===== src/rtl/seq_detector_prog_if.sv =====
// -----------------------------------------------------------------------------
// seq_detector_prog_if
//   Bundles the configuration, serial data and status signals of the
//   programmable sequence detector into a single port.
//
//   Parameters
//     MAX_LEN : longest supported pattern in bits
//     CNT_W   : width of the saturating match counter
//     LEN_W   : width of cfg_len, derived from MAX_LEN
//
//   Signals (direction seen from the detector, i.e. the slave modport)
//     cfg_load    in   latch cfg_pattern / cfg_len / cfg_overlap this cycle
//     cfg_pattern in   pattern, bit cfg_len-1 arrives first, bit 0 last
//     cfg_len     in   pattern length, legal range 1..MAX_LEN
//     cfg_overlap in   1 = overlapping detection, 0 = non-overlapping
//     in_valid    in   qualifies the serial bit
//     in          in   serial data bit
//     count_clr   in   synchronous clear of match_count
//     out         out  registered one-cycle match pulse
//     match_count out  saturating number of matches
//     cfg_err     out  last cfg_load carried an illegal length
//     running     out  detector is in RUN state
//
//   Modports
//     master : the stream / configuration source
//     slave  : the detector itself
// -----------------------------------------------------------------------------
interface seq_detector_prog_if #(
   parameter int MAX_LEN = 8,
   parameter int CNT_W   = 8
);
   localparam int LEN_W = $clog2(MAX_LEN + 1);

   logic               cfg_load;
   logic [MAX_LEN-1:0] cfg_pattern;
   logic [LEN_W-1:0]   cfg_len;
   logic               cfg_overlap;
   logic               in_valid;
   logic               in;
   logic               count_clr;
   logic               out;
   logic [CNT_W-1:0]   match_count;
   logic               cfg_err;
   logic               running;

   modport master (
      output cfg_load, cfg_pattern, cfg_len, cfg_overlap,
      output in_valid, in, count_clr,
      input  out, match_count, cfg_err, running
   );

   modport slave (
      input  cfg_load, cfg_pattern, cfg_len, cfg_overlap,
      input  in_valid, in, count_clr,
      output out, match_count, cfg_err, running
   );
endinterface


===== src/rtl/seq_detector_prog.sv =====
// -----------------------------------------------------------------------------
// seq_detector_prog
//   Programmable serial bit-sequence detector. A pattern of 1..MAX_LEN bits,
//   its length and the overlap mode are loaded at run time. Each valid input
//   bit is shifted into a history register; when the newest len bits equal the
//   stored pattern a registered one-cycle pulse is raised on out (visible the
//   cycle after the last pattern bit) and a saturating counter increments.
//
//   Ports
//     clk   : system clock, all state changes on the rising edge
//     reset : asynchronous active-low reset, clears everything to IDLE
//     sio   : seq_detector_prog_if.slave
//               cfg_load/cfg_pattern/cfg_len/cfg_overlap - configuration
//               in_valid/in                              - serial stream
//               count_clr                                - counter clear
//               out/match_count/cfg_err/running          - status
//
//   Priority (highest first): reset, cfg_load, data sampling.
//   count_clr is independent of the FSM and beats a same-cycle increment.
// -----------------------------------------------------------------------------
module seq_detector_prog #(
   parameter  int MAX_LEN = 8,
   parameter  int CNT_W   = 8,
   localparam int LEN_W   = $clog2(MAX_LEN + 1)
) (
   input  logic                    clk,
   input  logic                    reset,
   seq_detector_prog_if.slave      sio
);

   typedef enum logic {
      ST_IDLE = 1'b0,
      ST_RUN  = 1'b1
   } state_t;

   localparam logic [LEN_W-1:0] MAX_LEN_L = LEN_W'(MAX_LEN);
   localparam logic [LEN_W-1:0] ONE_L     = LEN_W'(1);
   localparam logic [CNT_W-1:0] CNT_MAX   = '1;

   // Architectural state
   state_t             state_reg;
   logic [MAX_LEN-1:0] history_reg;
   logic [LEN_W-1:0]   fill_reg;
   logic [MAX_LEN-1:0] pattern_reg;
   logic [LEN_W-1:0]   len_reg;
   logic               overlap_reg;
   logic               out_reg;
   logic [CNT_W-1:0]   count_reg;
   logic               cfg_err_reg;
   logic               running_reg;

   // Next-value / decode signals
   logic [MAX_LEN-1:0] history_next;
   logic [LEN_W-1:0]   fill_next;
   logic [MAX_LEN-1:0] len_mask;
   logic [MAX_LEN-1:0] diff_bits;
   logic               cfg_legal;
   logic               sample_en;
   logic               match_hit;

   // History as it will look after this bit is shifted in; the match is
   // evaluated on this value so the pulse lands on the same edge.
   assign history_next = {history_reg[MAX_LEN-2:0], sio.in};

   // Fill level saturates at MAX_LEN: once the shift register is full every
   // further bit keeps it full.
   assign fill_next = (fill_reg >= MAX_LEN_L) ? MAX_LEN_L : (fill_reg + ONE_L);

   // Only the lowest len_reg bit positions take part in the comparison;
   // bits above the configured length are don't-care.
   generate
      for (genvar gi = 0; gi < MAX_LEN; gi++) begin : g_len_mask
         localparam logic [LEN_W-1:0] POS = LEN_W'(gi);
         assign len_mask[gi] = (POS < len_reg);
      end
   endgenerate

   assign diff_bits = (history_next ^ pattern_reg) & len_mask;

   assign cfg_legal = (sio.cfg_len != '0) && (sio.cfg_len <= MAX_LEN_L);

   // A bit is consumed only in RUN, when valid, and not on a load cycle.
   assign sample_en = (state_reg == ST_RUN) && !sio.cfg_load && sio.in_valid;

   // Fill check ensures bits shifted in before a load (or discarded by a
   // non-overlap restart) can never complete a match.
   assign match_hit = sample_en && (fill_next >= len_reg) && (diff_bits == '0);

   always_ff @(posedge clk or negedge reset) begin
      if (!reset) begin
         state_reg   <= ST_IDLE;
         history_reg <= '0;
         fill_reg    <= '0;
         pattern_reg <= '0;
         len_reg     <= '0;
         overlap_reg <= 1'b0;
         out_reg     <= 1'b0;
         count_reg   <= '0;
         cfg_err_reg <= 1'b0;
         running_reg <= 1'b0;
      end else begin
         // Match counter: clear wins over a coincident increment.
         if (sio.count_clr) begin
            count_reg <= '0;
         end else if (match_hit && (count_reg != CNT_MAX)) begin
            count_reg <= count_reg + CNT_W'(1);
         end

         if (sio.cfg_load) begin
            // Every load restarts detection, legal or not.
            history_reg <= '0;
            fill_reg    <= '0;
            out_reg     <= 1'b0;
            if (cfg_legal) begin
               pattern_reg <= sio.cfg_pattern;
               len_reg     <= sio.cfg_len;
               overlap_reg <= sio.cfg_overlap;
               cfg_err_reg <= 1'b0;
               state_reg   <= ST_RUN;
               running_reg <= 1'b1;
            end else begin
               // Stored configuration is left as it was.
               cfg_err_reg <= 1'b1;
               state_reg   <= ST_IDLE;
               running_reg <= 1'b0;
            end
         end else begin
            case (state_reg)
               ST_IDLE: begin
                  out_reg <= 1'b0;
               end
               ST_RUN: begin
                  if (sio.in_valid) begin
                     history_reg <= history_next;
                     if (match_hit) begin
                        out_reg  <= 1'b1;
                        // Non-overlap: the next match needs len fresh bits.
                        fill_reg <= overlap_reg ? fill_next : '0;
                     end else begin
                        out_reg  <= 1'b0;
                        fill_reg <= fill_next;
                     end
                  end else begin
                     out_reg <= 1'b0;
                  end
               end
               default: begin
                  state_reg   <= ST_IDLE;
                  running_reg <= 1'b0;
                  out_reg     <= 1'b0;
               end
            endcase
         end
      end
   end

   assign sio.out         = out_reg;
   assign sio.match_count = count_reg;
   assign sio.cfg_err     = cfg_err_reg;
   assign sio.running     = running_reg;

endmodule


===== src/flat_wrapper.sv =====
// flat-port wrapper written by rule: the top's interface ports become plain ports
module seq_detector_prog_flat 
#(
   parameter  int MAX_LEN = 8,
   parameter  int CNT_W   = 8,
   localparam int LEN_W   = $clog2(MAX_LEN + 1)
)
  (clk, reset, sio_cfg_load, sio_cfg_pattern, sio_cfg_len, sio_cfg_overlap, sio_in_valid, sio_in, sio_count_clr, sio_out, sio_match_count, sio_cfg_err, sio_running);
  seq_detector_prog_if #(.MAX_LEN(MAX_LEN), .CNT_W(CNT_W)) sio_i ();
  input  logic clk;
  input  logic reset;
  input wire logic [$bits(sio_i.cfg_load)-1:0] sio_cfg_load;
  input wire logic [$bits(sio_i.cfg_pattern)-1:0] sio_cfg_pattern;
  input wire logic [$bits(sio_i.cfg_len)-1:0] sio_cfg_len;
  input wire logic [$bits(sio_i.cfg_overlap)-1:0] sio_cfg_overlap;
  input wire logic [$bits(sio_i.in_valid)-1:0] sio_in_valid;
  input wire logic [$bits(sio_i.in)-1:0] sio_in;
  input wire logic [$bits(sio_i.count_clr)-1:0] sio_count_clr;
  output wire logic [$bits(sio_i.out)-1:0] sio_out;
  output wire logic [$bits(sio_i.match_count)-1:0] sio_match_count;
  output wire logic [$bits(sio_i.cfg_err)-1:0] sio_cfg_err;
  output wire logic [$bits(sio_i.running)-1:0] sio_running;
  assign sio_i.cfg_load = sio_cfg_load;
  assign sio_i.cfg_pattern = sio_cfg_pattern;
  assign sio_i.cfg_len = sio_cfg_len;
  assign sio_i.cfg_overlap = sio_cfg_overlap;
  assign sio_i.in_valid = sio_in_valid;
  assign sio_i.in = sio_in;
  assign sio_i.count_clr = sio_count_clr;
  assign sio_out = sio_i.out;
  assign sio_match_count = sio_i.match_count;
  assign sio_cfg_err = sio_i.cfg_err;
  assign sio_running = sio_i.running;
  seq_detector_prog #(.MAX_LEN(MAX_LEN), .CNT_W(CNT_W)) u_core (.clk(clk), .reset(reset), .sio(sio_i));
endmodule

===== config.mk =====
export PLATFORM = asap7
export DESIGN_NAME = seq_detector_prog_flat
export DESIGN_NICKNAME = d
export VERILOG_FILES = /design/src/rtl/seq_detector_prog_if.sv /design/src/rtl/seq_detector_prog.sv /design/src/flat_wrapper.sv
export SDC_FILE = /design/constraint.sdc
export NUM_CORES = 1
export LEC_CHECK = 0
export ABC_AREA = 1
export BUFFER_PORTS_ARGS = -buffer_cell BUFx2_ASAP7_75t_R
export CORE_MARGIN = 1
export CORE_UTILIZATION = 53
export CORNER = TC
export DETAILED_ROUTE_END_ITERATION = 6
export GPL_TIMING_DRIVEN = 0
export PLACE_DENSITY_LB_ADDON = 0.08
export SYNTH_ARGS = -nofsm -noshare
export SYNTH_HDL_FRONTEND = slang
export SYNTH_SLANG_ARGS = --single-unit

===== constraint.sdc =====
# times in ps, capacitances in fF
create_clock -name clk -period 265 [get_ports clk]
set_clock_uncertainty 5 [all_clocks]
set_input_delay 26.5 -clock clk [delete_from_list [all_inputs] [get_ports clk]]
set_output_delay 26.5 -clock clk [all_outputs]
set_load 0.5 [all_outputs]

===== asap7_excerpts/config.mk =====
# From asap7/config.mk (excerpt)
# A value set with ?= is a default, which the design's own settings replace.
export DONT_USE_CELLS          = *x1p*_ASAP7* *xp*_ASAP7*
export DONT_USE_CELLS          += SDF* ICG*
export MIN_ROUTING_LAYER       ?= M2
export MIN_CLK_ROUTING_LAYER   ?= M4
export MAX_ROUTING_LAYER       ?= M7

===== asap7_excerpts/tech.lef =====
# From asap7/lef/asap7_tech_1x_201209.lef (excerpt)
LAYER M1
  TYPE ROUTING ;
  DIRECTION VERTICAL ;
  PITCH 0.036 ;
  WIDTH 0.018 ;
END M1
LAYER M2
  TYPE ROUTING ;
  DIRECTION HORIZONTAL ;
  WIDTH 0.018 ;
  PITCH 0.045 0.036 ;
END M2
LAYER M3
  TYPE ROUTING ;
  DIRECTION VERTICAL ;
  PITCH 0.036 ;
  WIDTH 0.018 ;
END M3
LAYER M4
  TYPE ROUTING ;
  DIRECTION HORIZONTAL ;
  PITCH 0.048 ;
  WIDTH 0.024 ;
END M4
LAYER M5
  TYPE ROUTING ;
  DIRECTION VERTICAL ;
  PITCH 0.048 ;
  WIDTH 0.024 ;
END M5
LAYER M6
  TYPE ROUTING ;
  DIRECTION HORIZONTAL ;
  PITCH 0.064 ;
  WIDTH 0.032 ;
END M6
LAYER M7
  TYPE ROUTING ;
  DIRECTION VERTICAL ;
  PITCH 0.064 ;
  WIDTH 0.032 ;
  TYPE ROUTING ;
  DIRECTION VERTICAL ;
END M7
# From asap7/lef/asap7sc7p5t_28_R_1x_220121a.lef (excerpt)
SITE asap7sc7p5t
  CLASS CORE ;
  SIZE 0.054 BY 0.270 ;
END asap7sc7p5t

===== asap7_excerpts/setRC.tcl =====
# From asap7/setRC.tcl (excerpt)
# kohm/um and fF/um, for estimates until the routed wires are extracted.
set_layer_rc -layer M2 -resistance 4.62311E-02 -capacitance 1.84542E-01
set_layer_rc -layer M3 -resistance 3.63251E-02 -capacitance 1.53955E-01
set_layer_rc -layer M4 -resistance 2.03083E-02 -capacitance 1.89434E-01
set_layer_rc -layer M5 -resistance 1.93005E-02 -capacitance 1.71593E-01
set_layer_rc -layer M6 -resistance 1.18619E-02 -capacitance 1.76146E-01
set_layer_rc -layer M7 -resistance 1.25311E-02 -capacitance 1.47030E-01
set_wire_rc -signal -resistance 3.23151E-02 -capacitance 1.73323E-01
set_wire_rc -clock -resistance 5.13971E-02 -capacitance 1.44549E-01

===== asap7_excerpts/cells.lib =====
/* An excerpt, not the whole library; the values are those that the flow read. It holds, for a
   selection of cell families, the type with the most total area after synthesis. It also covers
   part of the worst setup path after layout. Delay tables are given for some arcs of that path, cut
   to the rows and columns near its slews and loads. Units and nominal conditions, the same in each
   file, are given once. Everything else is left out. */
/* asap7/lib/NLDM/asap7sc7p5t_AO_RVT_TT_nldm_211120.lib.gz */
library (asap7sc7p5t_AO_RVT_TT_nldm_211120) {
  delay_model : table_lookup;
  capacitive_load_unit (1,ff);
  leakage_power_unit : "1pW";
  time_unit : "1ps";
  voltage_unit : "1V";
  input_threshold_pct_fall : 50;
  input_threshold_pct_rise : 50;
  nom_temperature : 25;
  nom_voltage : 0.7;
  output_threshold_pct_fall : 50;
  output_threshold_pct_rise : 50;
  slew_lower_threshold_pct_fall : 10;
  slew_lower_threshold_pct_rise : 10;
  slew_upper_threshold_pct_fall : 90;
  slew_upper_threshold_pct_rise : 90;
  operating_conditions (PVT_0P7V_25C) {
    process : 1;
    temperature : 25;
    voltage : 0.7;
  }
  lu_table_template (delay_template_7x7_x1) {
    variable_1 : input_net_transition;
    variable_2 : total_output_net_capacitance;
  }
  cell (AOI21x1_ASAP7_75t_R) {
    area : 0.11664;
    pin (Y) {
      direction : output;
      function : "(!A1 * !B) + (!A2 * !B)";
      timing () {
        related_pin : "A2";
        timing_sense : negative_unate;
        timing_type : combinational;
        cell_rise (delay_template_7x7_x1) {
          index_1 ("10, 20, 40");
          index_2 ("0.72, 1.44, 2.88");
          values ( \
            "11.6247, 14.4887, 20.0967", \
            "14.1163, 17.1697, 22.8172", \
            "17.6764, 21.3561, 27.8388" \
          );
        }
      }
    }
    pin (A1) {
      direction : input;
      capacitance : 1.11252;
    }
    pin (A2) {
      direction : input;
      capacitance : 0.963289;
    }
    pin (B) {
      direction : input;
      capacitance : 1.13437;
    }
  }
}
/* asap7/lib/NLDM/asap7sc7p5t_INVBUF_RVT_TT_nldm_220122.lib.gz */
library (asap7sc7p5t_INVBUF_RVT_TT_nldm_211120) {
  lu_table_template (delay_template_7x7_x1) {
    variable_1 : input_net_transition;
    variable_2 : total_output_net_capacitance;
  }
  cell (BUFx6f_ASAP7_75t_R) {
    area : 0.1458;
    pin (Y) {
      direction : output;
      function : "A";
      timing () {
        related_pin : "A";
        timing_sense : positive_unate;
        timing_type : combinational;
        cell_fall (delay_template_7x7_x1) {
          index_1 ("20, 40");
          index_2 ("2.88, 5.76");
          values ( \
            "21.2604, 23.4789", \
            "27.2737, 29.6023" \
          );
        }
      }
    }
    pin (A) {
      direction : input;
      capacitance : 1.20287;
    }
  }
}
/* asap7/lib/NLDM/asap7sc7p5t_OA_RVT_TT_nldm_211120.lib.gz */
library (asap7sc7p5t_OA_RVT_TT_nldm_211120) {
  lu_table_template (delay_template_7x7_x1) {
    variable_1 : input_net_transition;
    variable_2 : total_output_net_capacitance;
  }
  cell (OAI21x1_ASAP7_75t_R) {
    area : 0.11664;
    leakage_power () {
      value : 140.085;
    }
    pin (Y) {
      direction : output;
      function : "(!A1 * !A2) + (!B)";
      timing () {
        related_pin : "A2";
        timing_sense : negative_unate;
        timing_type : combinational;
        cell_fall (delay_template_7x7_x1) {
          index_1 ("40, 80");
          index_2 ("0.72, 1.44");
          values ( \
            "14.0621, 16.9359", \
            "17.9028, 21.7487" \
          );
        }
      }
    }
    pin (A1) {
      direction : input;
      capacitance : 1.1124;
    }
    pin (A2) {
      direction : input;
      capacitance : 0.952497;
    }
    pin (B) {
      direction : input;
      capacitance : 1.25069;
    }
  }
}
/* asap7/lib/NLDM/asap7sc7p5t_SEQ_RVT_TT_nldm_220123.lib */
library (asap7sc7p5t_SEQ_RVT_TT_nldm_220123) {
  cell (DFFASRHQNx1_ASAP7_75t_R) {
    area : 0.37908;
    leakage_power () {
      value : 288.555;
    }
    pin (QN) {
      direction : output;
      function : "IQN";
    }
    pin (CLK) {
      direction : input;
      capacitance : 0.462899;
    }
    pin (D) {
      direction : input;
      capacitance : 0.561679;
    }
    pin (RESETN) {
      direction : input;
      capacitance : 0.73979;
    }
    pin (SETN) {
      direction : input;
      capacitance : 1.07945;
    }
    ff (IQN,IQNN) {
      clear : "!SETN";
      clocked_on : "CLK";
      next_state : "!D";
      preset : "!RESETN";
    }
  }
}
/* asap7/lib/NLDM/asap7sc7p5t_SIMPLE_RVT_TT_nldm_211120.lib.gz */
library (asap7sc7p5t_SIMPLE_RVT_TT_nldm_211120) {
  lu_table_template (delay_template_7x7_x1) {
    variable_1 : input_net_transition;
    variable_2 : total_output_net_capacitance;
  }
  cell (NAND2x1_ASAP7_75t_R) {
    area : 0.08748;
    leakage_power () {
      value : 91.2355;
    }
    pin (Y) {
      direction : output;
      function : "(!A) + (!B)";
      timing () {
        related_pin : "B";
        timing_sense : negative_unate;
        timing_type : combinational;
        cell_rise (delay_template_7x7_x1) {
          index_1 ("10, 20");
          index_2 ("0.72, 1.44, 2.88");
          values ( \
            "10.162, 13.1686, 19.0423", \
            "13.3084, 16.7799, 22.6515" \
          );
        }
      }
    }
    pin (A) {
      direction : input;
      capacitance : 0.990183;
    }
    pin (B) {
      direction : input;
      capacitance : 0.990331;
    }
  }
  cell (NOR2x1_ASAP7_75t_R) {
    area : 0.08748;
    leakage_power () {
      value : 82.0628;
    }
    pin (Y) {
      direction : output;
      function : "(!A * !B)";
    }
    pin (A) {
      direction : input;
      capacitance : 1.00136;
    }
    pin (B) {
      direction : input;
      capacitance : 1.01718;
    }
  }
  cell (NOR3x2_ASAP7_75t_R) {
    area : 0.2916;
    pin (Y) {
      direction : output;
      function : "(!A * !B * !C)";
      timing () {
        related_pin : "B";
        timing_sense : negative_unate;
        timing_type : combinational;
        cell_rise (delay_template_7x7_x1) {
          index_1 ("5, 10");
          index_2 ("5.76, 11.52, 23.04");
          values ( \
            "20.2483, 31.681, 54.4417", \
            "21.7758, 33.2124, 56.0007" \
          );
        }
      }
    }
    pin (A) {
      direction : input;
      capacitance : 2.66285;
    }
    pin (B) {
      direction : input;
      capacitance : 2.60414;
    }
    pin (C) {
      direction : input;
      capacitance : 2.40228;
    }
  }
}

# Word-level counts from Yosys, hierarchy flattened
# Cells that the tools add are included.
# totals
mem_bits_ro,0
in_bits,19
n_memories,0
out_inout_bits,11
latch_bits,0
ram_bits,0
register_bits,35
# classes
n_eq_ne,1
bitwise_logic,3
shifts,0
n_mux,17
n_div,0
reduce_logical,14
order_cmp,11
multipliers,0
n_addsub,2
# ops
op,n
two-way mux 4 bit,6
two-way mux 7 bit,3
"less-than comparator 3 x 4 -> 1 bit, first input constant",4
two-way mux 8 bit,2
"adder 8 x 1 -> 8 bit, second input constant",1
bitwise AND 8 bit,1
zero test 8 bit,1
"less-than comparator 1 x 4 -> 1 bit, first input constant",2
"less-than comparator 2 x 4 -> 1 bit, first input constant",2
"inequality test 8 bit, second input constant",1
bitwise XOR 8 bit,1
logical AND 1 bit,6
nonzero test 2 bit,3
two-way mux 1 bit,5
"adder 4 x 1 -> 4 bit, second input constant",1
greater-or-equal comparator 4 bit,1
"greater-or-equal comparator 4 bit, second input constant",1
"<= comparator 4 bit, second input constant",1
AND reduction 2 bit,2
nonzero test 4 bit,1
case mux 1 bit (2 select lines),1
zero test 1 bit,1
NOT 1 bit,1

# Depth between registers and ports, before layout
# logic_depth
ltp_word,9
depth_mapped,11
depth_no_buf,11

# Worst setup path after synthesis
# No wires, ideal clock.
# synth_timing
path_type,flip-flop to flip-flop
start,register u_core.fill_reg[0]
end,register u_core.count_reg[5] (netlist: u_core.sio.match_count[5])
synth_period_minus_slack_ps,290.8
stages_incl_launch_ff,10
setup_slack_ps,-25.8
arrival_ps,263.3
setup_ps,22.6
required_ps,237.4
cell_sequence,DFFASRHQNx1 -> OAI21x1 -> NAND2x2 -> NAND2x1 -> OAI21x1 -> NOR2x2 -> NOR3x2 -> AOI21x1 -> NAND2x1 -> NAND2x1
# synth_via
elab_chain_len,7
# synth_lines
element,line_no,text
"start, declared",seq_detector_prog.sv:43,logic [LEN_W-1:0] fill_reg;
"start signal, assigned",seq_detector_prog.sv:138,fill_reg <= overlap_reg ? fill_next : '0;
"start signal, assigned",seq_detector_prog.sv:141,fill_reg <= fill_next;
adder 4 x 1 -> 4 bit or greater-or-equal comparator 4 bit (tied branches),seq_detector_prog.sv:67,assign fill_next = (fill_reg >= MAX_LEN_L) ? MAX_LEN_L : (fill_reg + ONE_L);
two-way mux 4 bit (*),seq_detector_prog.sv:67,
greater-or-equal comparator 4 bit (*),seq_detector_prog.sv:87,assign match_hit = sample_en && (fill_next >= len_reg) && (diff_bits == '0);
logical AND 1 bit (*) (2 in series),seq_detector_prog.sv:87,
logical AND 1 bit (*),seq_detector_prog.sv:105,end else if (match_hit && (count_reg != CNT_MAX)) begin
nonzero test 2 bit (no source line) (*),n/a,
"end signal, assigned",seq_detector_prog.sv:106,count_reg <= count_reg + CNT_W'(1);
"end, declared",seq_detector_prog.sv:48,logic [CNT_W-1:0] count_reg;
# Mark *: on every way between the ends. The rest lies on a longest branch, timed or not.
# A chain may end at the register's enable or synchronous reset.

# Worst setup path in the final report
# layout_timing
start,register u_core.fill_reg[3]
end,register u_core.count_reg[1] (netlist: u_core.sio.match_count[1])
# The elaborated chain is that of the path after synthesis.

# Cells and area after synthesis, for the excerpt's cell types
# synth_cell_usage
cell_type,n,total_area_um2
DFFASRHQNx1,35,13.268
NAND2x1,30,2.624
OAI21x1,21,2.449
NOR2x1,23,2.012
AOI21x1,5,0.583
NOR3x2,2,0.583
BUFx6f,2,0.292
other types (20),111,10.323
total,229,32.134

# Cell delays on the worst setup path of the routed design
# With extracted wires. A load is pins plus wire; the timer also models wire resistance, so a delay can differ from the table's value at that load.
# layout_launch
path_type,flip-flop to flip-flop
launch_clk_at_ps,53.1
# layout_path_arcs
cell_type,pins,edges,input_wire_delay_ps,in_slew_ps,fanout,load_fF,cell_delay_ps
DFFASRHQNx1,CLK to QN,rise to rise,0.0,35.6,4,4.16,80.5
OAI21x1,B to Y,rise to fall,0.5,51.8,2,3.75,30.3
BUFx6f,A to Y,fall to fall,0.5,37.3,2,2.88,26.4
NOR2x2,B to Y,fall to rise,0.4,9.1,2,2.06,10.8
OAI21x1,B to Y,rise to fall,0.1,13.9,1,1.04,11.8
AOI21x1,A2 to Y,fall to rise,0.1,13.0,1,2.12,17.9
NOR2x2,B to Y,rise to fall,0.2,25.6,3,4.89,19.8
BUFx6f,A to Y,fall to fall,0.5,25.5,2,3.39,23.2
NOR3x2,B to Y,fall to rise,0.3,9.1,7,8.65,26.5
OAI21x1,A2 to Y,rise to fall,1.8,50.1,1,1.20,17.1
NAND2x1,B to Y,fall to rise,0.1,18.7,1,0.74,13.0
# layout_path_end
arrival_ps,334.9
required_ps,297.0
setup_slack_ps,-38.0

==> results.cfg <==
[finish]
n_antenna_cell = 0
fin_nets = 366
stdcell_count = 404
layout-drive-gt1-share = 0.385
area_growth_pct = 32.1
final_core_utilization = 0.727

[setup_path]
reg2reg_slack_ps = -38
cp_cell_sequence = OAI21x1 > BUFx6f > NOR2x2 > OAI21x1 > AOI21x1 > NOR2x2 > BUFx6f > NOR3x2 > OAI21x1 > NAND2x1
cp_max_fo = 7
r2r_start = u_core.fill_reg[3]$_DFFE_PN0P_
r2r_end = u_core.sio.match_count[1]$_DFFE_PN0P_
cpMaxStageDelayCell = DFFASRHQNx1
startpoint_type = register
reg2reg_depth = 10
endpoint = u_core.sio.match_count[1]$_DFFE_PN0P_
cp-end-kind = register
required_ps = 297
critPathLaunch = u_core.fill_reg[3]$_DFFE_PN0P_
crit_type = register to register
arrival_ps = 335
crit_top_cell = OAI21x1
crit_path_max_incr_delay_ps = 80

[run_status]
violations = setup timing
status = finished with violations

[min_path]
worstHoldPathCells = 5
min-delay-path-class = primary input to register

[synth]
async_reset_ff_frac = 1.00
avgSynthCellArea_sq_um = 0.140
synth_top_area_cell = DFFASRHQNx1
yosys.area.top_type_share = 0.413
synth-seq-cells = 35
netlist_area_sq_um = 32.1
synth_xor_area_frac = 0.0449
synth_comb_area_leader = simple AND/OR/NAND/NOR gates
synthTopCellsByArea = DFFASRHQNx1 (41%), NAND2x1 (8.2%), OAI21x1 (7.6%), NOR2x1 (6.3%), INVx1 (4.5%)
synth-seq-area-share = 0.413
synth_compound_area_frac = 0.173
synth_flop_cell = DFFASRHQNx1
yosys_warnings = 1
yosys.area_share.adder = 0
syn_inst = 229
synth.distinct_cells = 27
yosys.area_share.simple = 0.290

[grt]
grt_max_degree = 36
grt_pass1_vias = 2226
grt_use_total = 0.0762
overflow = 0
grt_pass1_wl_um = 955

[floorplan]
core_area_sq_um = 58.4
io_pins = 30
initial_core_util = 0.550
die_area_sq_um = 95.8
rows = 28
dieHeight_um = 9.79
fp.dieW_um = 9.79

[sta]
hold_ws_ps = 2.04
timing.slew.headroom = 0.518
worstMarginPinSlew_ps = 154
fmax_mhz = 3300
rsz0062_at_grt = true
maxSlewViolCount = 0
final.min_clock_period_ps = 303
hold_viol_final = 0
setup_ws_ps = -38.0
setup_viol = 12
period_share = 1.14

[detailed_routing]
drtPass1Iterations = 2
dr_wl_m4_um = 46
routed_via_density = 5.67
wl_m2_um = 205
wirelength_um = 564
wl_per_cell_um = 1.40
drtIter0Drc = 28
route.m3.wl_um = 290
vias = 2292
drc_errors = 0
ant_nets = 0

[clocking]
clk_pin_slew_ps = 37
insertion_delay_ps = 54
htreeDepth = 2
cts_sinks = 35
cts_made_buffers = 5
cts_tree = done
ctsLongestPathBuffers = 2
cts-root-buf = BUFx2

[place]
dp.cells = 347
gp_congestion = 0.522
post-dp-hpwl_um = 398
io_buffers = 28
place_ws_ps = -49.8

[power]
p_leak_nw = 30.9
powerDensity_nw_per_um2 = 8380
power_mw = 0.356
ir_drop_mv = 2.27

[run]
maxCapViolations = 0
-- repair_timing --
item                       4_1_cts  5_1_grt
hold endpoints to repair        57        1
cloned                           0        0
setup buffers                   18        2
resized for setup                4        0
pin swaps                       15       21
hold buffers                    28        1
setup endpoints to repair       12       12
-- critical path: cells and delay by family (launching register included) --
kind	cells	cell delay, ps
DFF	1	80
AOI/OAI and AO/OA	4	77
and+or+nand+nor	4	70
buffers and inverters	2	50
-- cells by family (layout without fill, tap and decap cells) --
logic type | after synthesis | in the layout
simple gates | 88 | 88
flops | 35 | 35
buf+inv | 45 | 130
compound gates | 51 | 51
other cells | 1 | 35
xor+xnor | 9 | 9
-- layer usage --
layer / up-vias / global-route usage / share of wire
M1: 916 / - / -
M7: - / 0 / 0
M3: 127 / 0.160 / 0.51
M4: 23 / 0.0235 / 0.082
M5: 0 / 0.0258 / 0.037
M2: 1226 / 0.161 / 0.36
M6: 0 / 0 / 0
-- synthesized netlist by cell type (5+ instances only) --
master / count
NAND2x2: 8
INVx1: 33
AOI21x1: 5
DFFASRHQNx1: 35
NOR2x2: 5
AND2x2: 5
NAND2x1: 30
AO22x1: 7
XOR2x2: 5
NOR2x1: 23
AND3x1: 6
AO21x1: 16
OAI21x1: 21
-- placed cells by master, fill, tap and decap left out, drive strengths merged --
cell type / instances
AND2: 5
AO22: 7
INV: 40
NAND2: 38
NOR3: 4
TIEHI: 35
NAND3: 4
OR4: 1
AND3: 6
OAI21: 21
NOR2: 28
AOI21: 5
DFFASRHQN: 35
BUF: 90
AO21: 16
XNOR2: 4
XOR2: 5
OR3: 2
OA21: 2
-- where the power goes --
group	leakage (nW)	internal (mW)	switching (mW)	total, mW
Clock	0.853	0.0390	0.0585	0.0975
Combinational	24.6	0.0611	0.0658	0.127
Sequential	5.41	0.118	0.0130	0.131
Total	30.9	0.218	0.137	0.356
-- metrics by stage --
step           area [sq um]  TNS [ps]
6_report               42.4      -386
3_3_place_gp           37.4      -420
4_1_cts                42.2      -331
2_1_floorplan          33.7      -195
3_5_place_dp           37.4      -434
5_1_grt                42.4      -509
-- worst min path at each step --
| stage | slack, ps | start | end |
|---|---|---|---|
| after CTS | 0.6 | sio_cfg_len[2] | u_core.len_reg[2]$_DFFE_PN0P_ |
| after floorplan | 0.3 | reset | u_core.fill_reg[0]$_DFFE_PN0P_ |
| after global routing | 1 | sio_count_clr | u_core.sio.match_count[1]$_DFFE_PN0P_ |
| final | 2 | sio_count_clr | u_core.sio.match_count[1]$_DFFE_PN0P_ |
| after global placement | 44 | sio_count_clr | u_core.sio.match_count[7]$_DFFE_PN0P_ |
| after detailed placement | 44 | sio_count_clr | u_core.sio.match_count[7]$_DFFE_PN0P_ |
-- cell type report --
cell class | instances | area [sq um]
repair buffers | 77 | 6.14
inverters | 38 | 1.81
tie cells | 35 | 1.53
plain buffers | 7 | 0.700
fillers | 302 | 15.9
clock inverters | 2 | 0.175
flip-flops and latches | 35 | 13.3
well taps | 56 | 1.63
multi-input cells | 148 | 16.6
clock buffers | 6 | 0.569
Note: power is estimated with default switching activity, not from simulation.
